**src/rtl/serial_result_register_86_if.sv**
```systemverilog
// serial_result_register_86_if: adder-side serial streams and host load/snapshot handshake
interface serial_result_register_86_if #(parameter int DIGITS = 14) ();
  localparam int W = 4 * DIGITS;
  logic         sum1;
  logic         sum2;
  logic         use_sum2;
  logic         ws;
  logic         first_bit;
  logic         t1;
  logic         t2;
  logic         t3;
  logic         t4;
  logic         load_req;
  logic [W-1:0] load_data;
  logic         snap_req;
  logic         ser_out;
  logic [W-1:0] word_out;
  logic         load_ack;
  logic         snap_ack;
  modport master (
    output sum1, sum2, use_sum2, ws, first_bit, t1, t2, t3, t4, load_req, load_data, snap_req,
    input  ser_out, word_out, load_ack, snap_ack
  );
  modport slave (
    input  sum1, sum2, use_sum2, ws, first_bit, t1, t2, t3, t4, load_req, load_data, snap_req,
    output ser_out, word_out, load_ack, snap_ack
  );
endinterface

```
**src/rtl/serial_result_register_86.sv**
```systemverilog
// serial_result_register_86: circulating bit-serial result register with BCD correction and word-aligned load/snapshot
module serial_result_register_86 #(parameter int DIGITS = 14) (
  input logic clk,
  input logic rst,
  serial_result_register_86_if.slave sr_if
);
  localparam int W = 4 * DIGITS;
  logic [3:0]   h_q, h_d, k_q, k_d;
  logic [W-5:0] l_q, l_d;
  logic [W-1:0] word_q, word_d;
  logic         load_pend_q, load_pend_d, snap_pend_q, snap_pend_d;
  logic         load_word_q, load_word_d, load_ack_q, snap_ack_q;
  logic         svc_load, svc_snap, wr_en, corr, d;
  always_comb begin
    svc_load    = sr_if.first_bit & (load_pend_q | sr_if.load_req);
    svc_snap    = sr_if.first_bit & (snap_pend_q | sr_if.snap_req);
    wr_en       = sr_if.ws & ~load_word_q;
    corr        = sr_if.t4 & ~(sr_if.t1 | sr_if.t2 | sr_if.t3) & sr_if.use_sum2 & wr_en;
    d           = wr_en ? sr_if.sum1 : l_q[0];
    k_d         = {sr_if.sum2, k_q[3:1]};
    // a correction replaces the whole digit just assembled in the holding nibble
    {h_d, l_d}  = svc_load ? {sr_if.load_data[0], sr_if.load_data[W-1:1]}
                           : {(corr ? k_d : {d, h_q[3:1]}), h_q[0], l_q[W-5:1]};
    word_d      = svc_snap ? {h_q, l_q} : word_q;
    load_pend_d = ~sr_if.first_bit & (load_pend_q | sr_if.load_req);
    snap_pend_d = ~sr_if.first_bit & (snap_pend_q | sr_if.snap_req);
    load_word_d = svc_load | (load_word_q & ~sr_if.first_bit);
  end
  always_ff @(posedge clk or posedge rst)
    if (rst) begin
      h_q         <= '0;
      l_q         <= '0;
      k_q         <= '0;
      word_q      <= '0;
      load_pend_q <= 1'b0;
      snap_pend_q <= 1'b0;
      load_word_q <= 1'b0;
      load_ack_q  <= 1'b0;
      snap_ack_q  <= 1'b0;
    end else begin
      h_q         <= h_d;
      l_q         <= l_d;
      k_q         <= k_d;
      word_q      <= word_d;
      load_pend_q <= load_pend_d;
      snap_pend_q <= snap_pend_d;
      load_word_q <= load_word_d;
      load_ack_q  <= svc_load;
      snap_ack_q  <= svc_snap;
    end
  assign sr_if.ser_out  = svc_load ? sr_if.load_data[0] : l_q[0];
  assign sr_if.word_out = word_q;
  assign sr_if.load_ack = load_ack_q;
  assign sr_if.snap_ack = snap_ack_q;
endmodule

```
**src/flat_wrapper.sv**
```systemverilog
// flat-port wrapper written by rule: the top's interface ports become plain ports
module serial_result_register_86_flat 
#(parameter int DIGITS = 14)
  (clk, rst, sr_if_sum1, sr_if_sum2, sr_if_use_sum2, sr_if_ws, sr_if_first_bit, sr_if_t1, sr_if_t2, sr_if_t3, sr_if_t4, sr_if_load_req, sr_if_load_data, sr_if_snap_req, sr_if_ser_out, sr_if_word_out, sr_if_load_ack, sr_if_snap_ack);
  serial_result_register_86_if #(.DIGITS(DIGITS)) sr_if_i ();
  input logic clk;
  input logic rst;
  input wire logic [$bits(sr_if_i.sum1)-1:0] sr_if_sum1;
  input wire logic [$bits(sr_if_i.sum2)-1:0] sr_if_sum2;
  input wire logic [$bits(sr_if_i.use_sum2)-1:0] sr_if_use_sum2;
  input wire logic [$bits(sr_if_i.ws)-1:0] sr_if_ws;
  input wire logic [$bits(sr_if_i.first_bit)-1:0] sr_if_first_bit;
  input wire logic [$bits(sr_if_i.t1)-1:0] sr_if_t1;
  input wire logic [$bits(sr_if_i.t2)-1:0] sr_if_t2;
  input wire logic [$bits(sr_if_i.t3)-1:0] sr_if_t3;
  input wire logic [$bits(sr_if_i.t4)-1:0] sr_if_t4;
  input wire logic [$bits(sr_if_i.load_req)-1:0] sr_if_load_req;
  input wire logic [$bits(sr_if_i.load_data)-1:0] sr_if_load_data;
  input wire logic [$bits(sr_if_i.snap_req)-1:0] sr_if_snap_req;
  output wire logic [$bits(sr_if_i.ser_out)-1:0] sr_if_ser_out;
  output wire logic [$bits(sr_if_i.word_out)-1:0] sr_if_word_out;
  output wire logic [$bits(sr_if_i.load_ack)-1:0] sr_if_load_ack;
  output wire logic [$bits(sr_if_i.snap_ack)-1:0] sr_if_snap_ack;
  assign sr_if_i.sum1 = sr_if_sum1;
  assign sr_if_i.sum2 = sr_if_sum2;
  assign sr_if_i.use_sum2 = sr_if_use_sum2;
  assign sr_if_i.ws = sr_if_ws;
  assign sr_if_i.first_bit = sr_if_first_bit;
  assign sr_if_i.t1 = sr_if_t1;
  assign sr_if_i.t2 = sr_if_t2;
  assign sr_if_i.t3 = sr_if_t3;
  assign sr_if_i.t4 = sr_if_t4;
  assign sr_if_i.load_req = sr_if_load_req;
  assign sr_if_i.load_data = sr_if_load_data;
  assign sr_if_i.snap_req = sr_if_snap_req;
  assign sr_if_ser_out = sr_if_i.ser_out;
  assign sr_if_word_out = sr_if_i.word_out;
  assign sr_if_load_ack = sr_if_i.load_ack;
  assign sr_if_snap_ack = sr_if_i.snap_ack;
  serial_result_register_86 #(.DIGITS(DIGITS)) u_core (.clk(clk), .rst(rst), .sr_if(sr_if_i));
endmodule
```
**config.mk**
```make
export PLATFORM = asap7
export DESIGN_NAME = serial_result_register_86_flat
export DESIGN_NICKNAME = d
export VERILOG_FILES = /design/src/rtl/serial_result_register_86_if.sv /design/src/rtl/serial_result_register_86.sv /design/src/flat_wrapper.sv
export SDC_FILE = /design/constraint.sdc
export NUM_CORES = 1
export LEC_CHECK = 0
export BUFFER_PORTS_ARGS = -buffer_cell BUFx2_ASAP7_75t_R
export CORE_ASPECT_RATIO = 1.1
export CORE_MARGIN = 1
export CORE_UTILIZATION = 30
export CORNER = WC
export DETAILED_ROUTE_END_ITERATION = 8
export GPL_TIMING_DRIVEN = 0
export PLACE_DENSITY = 0.5
export SLEW_MARGIN = 20
export SYNTH_ARGS = -nofsm -noshare
export SYNTH_HDL_FRONTEND = slang
export SYNTH_SLANG_ARGS = --single-unit
export TNS_END_PERCENT = 5
```
**constraint.sdc**
```tcl
# times in ps, capacitances in fF
create_clock -name clk -period 570 [get_ports clk]
set_clock_uncertainty 15 [all_clocks]
set_input_delay 57 -clock clk [delete_from_list [all_inputs] [get_ports clk]]
set_output_delay 57 -clock clk [all_outputs]
set_load 10 [all_outputs]
```
==> run metrics, run 1 <==
post-synthesis cell type count=24; Routed wire per std cell=1.63 um; fin crit period=536 ps; TritonCTS sink count=120; f_max=1.86 GHz; dominant cell type by area after synthesis=DFFASRHQNx1; power density over the cells=5650 nW/um^2; CP Capture Type=primary output; crit start category=register; Die Ht=18.6 um; Max-Cap Viols=0; max_slew headroom=65.3%; Max clock buf depth=2; cts bufs inserted=17; sequential share of power=35.4%; WP data required=498 ps; fin nets=945; combinational power share=31.6%; total negative slack=0 ps; crit-path max FO=10; drt drc=0; Mapped Cells=462; Sw Pwr=0.215 mW; Critical R2R Launch=u_core.load_pend_q; total gr overflow=0; Hold Crit Class=in -> reg; Initial Util=30.4%; sw frac=34.6%; Worst Path Arrival=464 ps; via count=5488; CTS tree=done; H-tree depth=4; FFs w/ async S/R, synth=100%; Clk Latency, worst-skew pair=122 ps; ys flop type=DFFASRHQNx1; total power=0.621 mW; RSZ-0062 raised after global routing=false; Synth Area per Inst=0.163 sq um; top-area cell type share of the netlist area=60.4%; crit path from=u_core.load_pend_q; DP Worst Slack=134 ps; router iterations before antenna repair=4; final wirelength=1650 um; wire length of the first global-routing pass=2690 um; clock power share=33.0%; n_diodes=0; Die Wd=17.1 um; row cnt=61; # resized after CTS=0; Design Area, Final=110 sq um; DP Wirelength=1170 um; final hold violations=0; post-route ant nets=0; Static Leak=1020 nW; period utilization=94.1%; Hold Crit Start=sr_if_load_data[43]; main area contributors after synthesis=DFFASRHQNx1, OA21x2, NAND2x1, NOR2x1, INVx1; CP Class=reg -> out; Die ar.=319 sq um; core area=248 sq um; GPL Wtd Cong=0.517; status=completed; area of placed instances=94.4 sq um; most numerous cell in the Yosys netlist=DFFASRHQNx1; clock slew at reported path FFs=22 ps; # IOs=128; largest net degree at the start of global routing=42; FF+latch count, synth=120; Worst Max-Slew Pin Slew=111 ps; Area Growth Syn to Fin=45.9%; Port Buffers=127; Slew Viols, Final=0; setup ws final=33.6 ps; GRT Overall Usage=6.52%; Setup Viol. Count Final=0; Via density=5.44; proportion of layout cells with a drive suffix above 1=48.3%; sequential element share of the synthesized area=60.4%; synth cell count leaders=DFFASRHQNx1, INVx1, OA21x2; Initial DRC Count=49; number of global-route vias before repair=5562; peak supply drop=0.00193 V; Pint=0.405 mW; Synth Warn #=1; root buf cell=BUFx4; Synth Cell Area=75.4 sq um
-- routing by layer --
metal	share of wire, %	vias to the layer above	wire length (um)	track usage (%)
M4	7.2	79	119	2.74
M5	4.9	0	80	2.39
M6	0	0	0	0
M3	50	246	815	13.4
M1	-	2143	-	-
M7	0	-	0	0
M2	38	3020	630	13.5
-- stage by stage --
step / util [%] / hold slack (ps) / cells
after floorplan: - / 23.1 / 581
after global placement: 37.6 / 51.9 / 830
after detailed placement: 38.1 / 52.5 / 833
after CTS: 44.1 / 0.0938 / 1000
after global routing: 44.3 / 0.0440 / 1009
final: 44.3 / 4.15 / 1009
-- flip-flops by register name, indices dropped and copies added (netlist names) --
signal / count
u_core.h_q: 4
u_core.load_pend_q: 1
u_core.sr_if.load_ack: 1
u_core.k_q: 3
u_core.snap_pend_q: 1
u_core.l_q: 52
u_core.sr_if.snap_ack: 1
u_core.load_word_q: 1
u_core.sr_if.word_out: 56
-- path summary, 6_finish.rpt --
path,slack [ps],endpoint,depth (start not counted)
setup / recovery,34,sr_if_ser_out,7
hold / removal,4,u_core.l_q[42],4
setup reg to reg,201,u_core.h_q[0],8
hold reg to reg,62,u_core.k_q[1],1
max in group asynchronous,432,u_core.l_q[47],6
min in group asynchronous,15,u_core.sr_if.word_out[7],5
-- placed cells by master (no fill, tap or decap), drive strengths merged --
master,count
INV,79
DFFASRHQN,120
BUF,326
OA21,60
AND4,3
NOR2,52
OAI21,2
AO31,1
AOI21,3
TIEHI,120
AND3,2
AND2,2
AO21,55
NAND3,1
AO221,1
AO22,3
NAND2,57
-- critical path, cell delays in order (launching register included) --
cell,delay (ps)
DFFASRHQNx1,86
INVx2,17
OAI21x1,41
INVx3,27
BUFx6f,40
AND2x2,38
AO21x1,37
BUFx2,56
-- power by group through the flow --
stage / clock (mW) / sequential (mW) / combinational, mW
2_1_floorplan: 0 / 0.222 / 0.145
3_3_place_gp: 0 / 0.224 / 0.180
3_5_place_dp: 0 / 0.223 / 0.182
4_1_cts: 0.209 / 0.220 / 0.197
5_1_grt: 0.215 / 0.221 / 0.205
6_report: 0.205 / 0.220 / 0.196
-- timing repair --
action / in CTS / in global routing
setup buffers: 0 / 4
setup endpoints to repair: 0 / 1
hold buffers: 137 / 5
endpoints found under the hold margin: 151 / 5
-- cell families (layout without fill, tap and decap cells) --
kind of cell / count (synthesis) / after routing / synth area share, %
flops: 120 / 120 / 60.4
other cells: 1 / 120 / 0.0580
compound gates: 125 / 125 / 16.9
buf+inv: 99 / 405 / 8.96
simple gates: 117 / 117 / 13.7
-- cell type report --
cell class,count,area [sq um]
buffer,26,3.51
clock buffer,24,4.42
clock inverter,6,0.481
fill,1300,138
inverter,73,3.31
multi-input combinational,242,23.1
sequential,120,45.5
tap,122,3.56
tie,120,5.25
timing repair buffer,276,20.9
(Power assumes the default switching activity.)
==> inputs of run 2 (changes only) <==
Settings changed: BUFFER_PORTS_ARGS -buffer_cell BUFx2_ASAP7_75t_R to default, DONT_BUFFER_PORTS from default to 1, PLACE_DENSITY 0.5 to 0.46.
==> run 2 against run 1 <==
  * Critical path depth is 1 lower
  * Global-route usage down 0.31 points
  * Power down 1.5%
  * Die area did not move
==> run metrics, run 2 (same netlist as run 1, synthesis figures left out) <==
final core occ=42.7% (-1.6 points); Max-Cap Viols=0 (unchanged); drt drc=0 (unchanged); TritonCTS sink count=120 (unchanged); DP Wirelength=1120 um (-4.0%); crit start category=register; Slew Viols, Final=0 (unchanged); status=completed; Die Wd=17.1 um (unchanged); proportion of layout cells with a drive suffix above 1=44.9% (-3.4 points); Port Buffers=0 (-100%); f_max=1.87 GHz (about the same); H-tree depth=4 (unchanged); setup ws final=33.9 ps (+0.238 ps); Die ar.=319 sq um (unchanged); CP Class=reg -> out; hold_ws=6.02 ps (+1.87 ps); cts bufs inserted=17 (unchanged); total power=0.611 mW (-1.5%); via count=5240 (-4.5%); CP Capture Type=primary output; total gr overflow=0 (unchanged); Clk Latency, worst-skew pair=122 ps (about the same); CTS tree=done; Worst Max-Slew Pin Slew=207 ps (+95.7 ps); peak supply drop=0.00185 V (-4.0%); row cnt=61 (unchanged); root buf cell=BUFx4; placed insts=706 (-15%); most frequent cells in the layout=BUFx2, DFFASRHQNx1, TIEHIx1; router iterations before antenna repair=3 (-1); Via density=5.50 (+1.1%); power density over the cells=5770 nW/um^2 (+2.1%); core area=248 sq um (unchanged); Static Leak=976 nW (-4.5%); Hold Crit Class=in -> reg; fin nets=887 (-6.1%); Max clock buf depth=2 (unchanged); WP data required=498 ps (about the same); Worst Path Arrival=464 ps (about the same); Initial DRC Count=63 (+29%); Routed wire per std cell=1.73 um (+6.3%); RSZ-0062 raised after global routing=false; max_slew headroom=35.4% (-30 points); DP Worst Slack=138 ps (+3.96 ps); Non-Filler Instances=953 (-5.6%); period utilization=94.1% (about the same); Design Area, Final=106 sq um (-3.6%); flop-to-flop setup slack=172 ps (-30 ps); post-route ant nets=0 (unchanged); clock slew at reported path FFs=22 ps (about the same); area of placed instances=85.2 sq um (-9.8%); crit-path max FO=10 (unchanged); # IOs=128 (unchanged); largest net degree at the start of global routing=42 (unchanged); Largest register FFs=56 (unchanged); Fillers=1287 (-1.0%); total negative slack=0 ps (unchanged); final wirelength=1650 um (+0.36%); Area Growth Syn to Fin=40.6%; Setup Viol. Count Final=0 (unchanged); n_diodes=0 (unchanged); commonest non-fill, non-tap cell in the layout=BUFx2; number of global-route vias before repair=4992 (-10%); wire length of the first global-routing pass=2510 um (-6.6%); GRT Overall Usage=6.21% (-0.31 points); Die Ht=18.6 um (unchanged); GPL Wtd Cong=0.524 (+1.3%); fin crit period=536 ps (-0.238 ps); Initial Util=30.4% (unchanged); final hold violations=0 (unchanged)
## run 2: worst max-delay path, stage by stage (launching register included)
cell	delay, ps
DFFASRHQNx1	87
INVx2	17
OAI21x1	58
INVx3	32
BUFx6f	42
AND2x2	36
AO21x2	66
## run 2: routing by layer
layer,global-route usage (%),routed length [um],vias up
M7,0,0,-
M5,2.29,84,0
M6,0,0,0
M4,2.91,137,82
M1,-,-,2029
M2,12.4,613,2882
M3,12.9,817,247
## run 2: timing repair
action / in CTS / in global routing
setup buffers: 0 / 0
resized for setup: 0 / 1
setup endpoints to repair: 0 / 1
hold buffers: 149 / 66
endpoints found under the hold margin: 153 / 48
## run 2: area by class of cell
type                       count  area (sq um)  area share (%)
buffer                        26          3.51            3.31
clock buffer                  20          3.82            3.60
clock inverter                12          1.33            1.25
inverter                      73          3.31            3.12
multi-input combinational    242          23.1            21.8
sequential                   120          45.5            42.9
tap                          122          3.56            3.36
tie                          120          5.25            4.95
timing repair buffer         218          16.6            15.7
## run 2: final timing paths
kind | start | end | cells after the start
max in group asynchronous | rst | u_core.l_q[27] | 6
worst min-delay path | sr_if_load_data[17] | u_core.l_q[16] | 4
worst max-delay path | u_core.load_pend_q | sr_if_ser_out | 6
min in group asynchronous | rst | u_core.sr_if.snap_ack | 4
worst max register to register | u_core.load_pend_q | u_core.l_q[30] | 8
worst min register to register | u_core.k_q[2] | u_core.k_q[1] | 1
## run 2: power by group
group          internal, mW  switching, mW  total (mW)  leakage [nW]
Clock                 0.117         0.0898       0.207          96.5
Combinational        0.0659          0.118       0.185           584
Sequential            0.204         0.0155       0.219           296
==> inputs of run 3 (changes only) <==
Settings changed: PLACE_DENSITY 0.46 to 0.44, SLEW_MARGIN 20 to 10.
Clock period 570 ps to 545 ps, I/O delays scaled along.
==> run 3 against run 2 <==
  * Combinational power increased by 5%
  * Die area unchanged
  * Highest routed layer unchanged
  * Sequential power increased by 5%
  * Largest power group unchanged
  * Critical path type unchanged
  * Routed wire length increased by 2.7%
  * Register-to-register slack improved by 3 ps
  * First-iteration DRC count increased by 44%
  * Non-clock buffer count increased by 20
  * Critical endpoint unchanged
  * Power increased by 5.5%
  * Sequential share of layout area decreased by 0.51 points
  * Cell area increased by 1.2%
  * Worst setup slack improved by 16 ps
==> run metrics, run 3 (same netlist as run 1, synthesis figures left out) <==
status=completed; Max clock buf depth=2 (unchanged); H-tree depth=4 (unchanged); setup ws final=49.5 ps (+15.6 ps); Largest register FFs=56 (unchanged); Setup Viol. Count Final=0 (unchanged); max_slew headroom=42.7% (+7.4 points); peak supply drop=0.00211 V (+14%); # IOs=128 (unchanged); TritonCTS sink count=120 (unchanged); placed insts=705 (-0.14%); router iterations before antenna repair=2 (-1); post-route ant nets=0 (unchanged); drt drc=0 (unchanged); proportion of layout cells with a drive suffix above 1=46.2% (+1.3 points); row cnt=61 (unchanged); crit start category=register; fin nets=907 (+2.3%); crit-path max FO=10 (unchanged); M3 Wirelength=844 um (+3.3%); CTS tree=done; Via density=5.58 (+1.4%); most frequent cells in the layout=BUFx2, DFFASRHQNx1, TIEHIx1; CP Class=reg -> out; Die ar.=319 sq um (unchanged); Routed wire per std cell=1.74 um (+0.55%); total gr overflow=0 (unchanged); period utilization=90.9%; Die Wd=17.1 um (unchanged); root buf cell=BUFx4; DP Wirelength=1120 um (-0.30%); Port Buffers=0 (unchanged); total negative slack=0 ps (unchanged); Design Area, Final=107 sq um (+1.2%); final wirelength=1700 um (+2.7%); Max-Cap Viols=0 (unchanged); fin crit period=496 ps; Static Leak=996 nW (+2.0%); wire length of the first global-routing pass=2520 um (+0.36%); via count=5425 (+3.5%); Initial DRC Count=91 (+44%); Initial Util=30.4% (unchanged); CP Capture Type=primary output; cts bufs inserted=17 (unchanged); largest net degree at the start of global routing=46 (+9.5%); Die Ht=18.6 um (unchanged); Area Growth Syn to Fin=42.3%; Hold Crit Class=in -> reg; number of global-route vias before repair=4839 (-3.1%); Worst Path Arrival=426 ps (-38 ps); GPL Wtd Cong=0.527 (+0.63%); WP data required=476 ps (-23 ps); Slew Viols, Final=0 (unchanged); f_max=2.02 GHz; final core occ=43.2% (+0.52 points); area of placed instances=85.0 sq um (-0.24%); core area=248 sq um (unchanged); power density over the cells=6010 nW/um^2 (+4.2%); RSZ-0062 raised after global routing=false; Non-Filler Instances=973 (+2.1%); Worst Max-Slew Pin Slew=183 ps (-23.7 ps); clock slew at reported path FFs=23 ps (about the same); WL M2=644 um (+5.1%); WL M4=141 um (+2.9%); n_diodes=0 (unchanged); DP Worst Slack=115 ps (-23.1 ps); commonest non-fill, non-tap cell in the layout=BUFx2; GRT Overall Usage=6.29% (+0.082 points); final hold violations=0 (unchanged); Clk Latency, worst-skew pair=124 ps (+2 ps)
[run 3: cell types whose count changed in the layout (fill, tap and decap cells not counted)]
cell          change
INVx5             -3
BUFx24            +1
INVx6             +2
BUFx8             +2
INVx4             +4
BUFx16f           -2
BUFx10            -1
BUFx6f            +1
CKINVDCx5p33      -1
INVx3             -2
BUFx2            +19
[run 3: routing by layer]
| metal | global-route usage, % | vias up | part of all wire (%) |
|---|---|---|---|
| M6 | 0 | 0 | 0 |
| M1 | - | 2069 | - |
| M2 | 13.1 | 3024 | 38 |
| M3 | 12.6 | 256 | 50 |
| M7 | 0 | - | 0 |
| M5 | 2.07 | 0 | 4.0 |
| M4 | 3.13 | 76 | 8.3 |
[run 3: layout make-up]
cell class | instances | area (sq um)
Tap cell | 122 | 3.56
Tie cell | 120 | 5.25
Buffer | 26 | 3.51
Timing Repair Buffer | 238 | 18.0
Fill cell | 1237 | 141
Inverter | 73 | 3.31
Multi-Input combinational cell | 242 | 23.1
Clock inverter | 12 | 1.14
Clock buffer | 20 | 3.89
Sequential cell | 120 | 45.5
[run 3: repair_timing]
action,in CTS,in global routing
setup buffers,1,0
endpoints found under the setup margin,1,0
endpoints found under the hold margin,181,49
hold buffers,148,87
[run 3: worst max-delay path, cell delays in order (launching register included)]
cell	delay (ps)
DFFASRHQNx1	88
INVx2	17
OAI21x1	31
INVx3	23
BUFx6f	38
AND2x2	36
AO21x2	67
[run 3: path summary, 6_finish.rpt]
path | slack, ps | from | depth (start not counted) | endpoint
hold reg to reg | 61 | u_core.k_q[3] | 1 | u_core.k_q[2]
setup / recovery | 49 | u_core.load_pend_q | 6 | sr_if_ser_out
max in group asynchronous | 439 | rst | 5 | u_core.l_q[36]
min in group asynchronous | 13 | rst | 5 | u_core.l_q[17]
setup reg to reg | 174 | u_core.load_word_q | 6 | u_core.h_q[3]
hold / removal | 5 | sr_if_first_bit | 5 | u_core.snap_pend_q
[run 3: stage by stage]
step	hold slack (ps)	power [mW]
3_3_place_gp	20.8	0.397
6_report	4.52	0.645
3_5_place_dp	20.8	0.398
2_1_floorplan	20.6	0.384
4_1_cts	-31.6	0.641
5_1_grt	-0.687	0.665
[run 3: power by group]
part           total (mW)  internal [mW]  leakage, nW  switching, mW
Combinational       0.195         0.0703          601          0.125
Sequential          0.230          0.213          296         0.0163
Clock               0.220          0.125         98.5         0.0948
Total               0.645          0.408          996          0.236
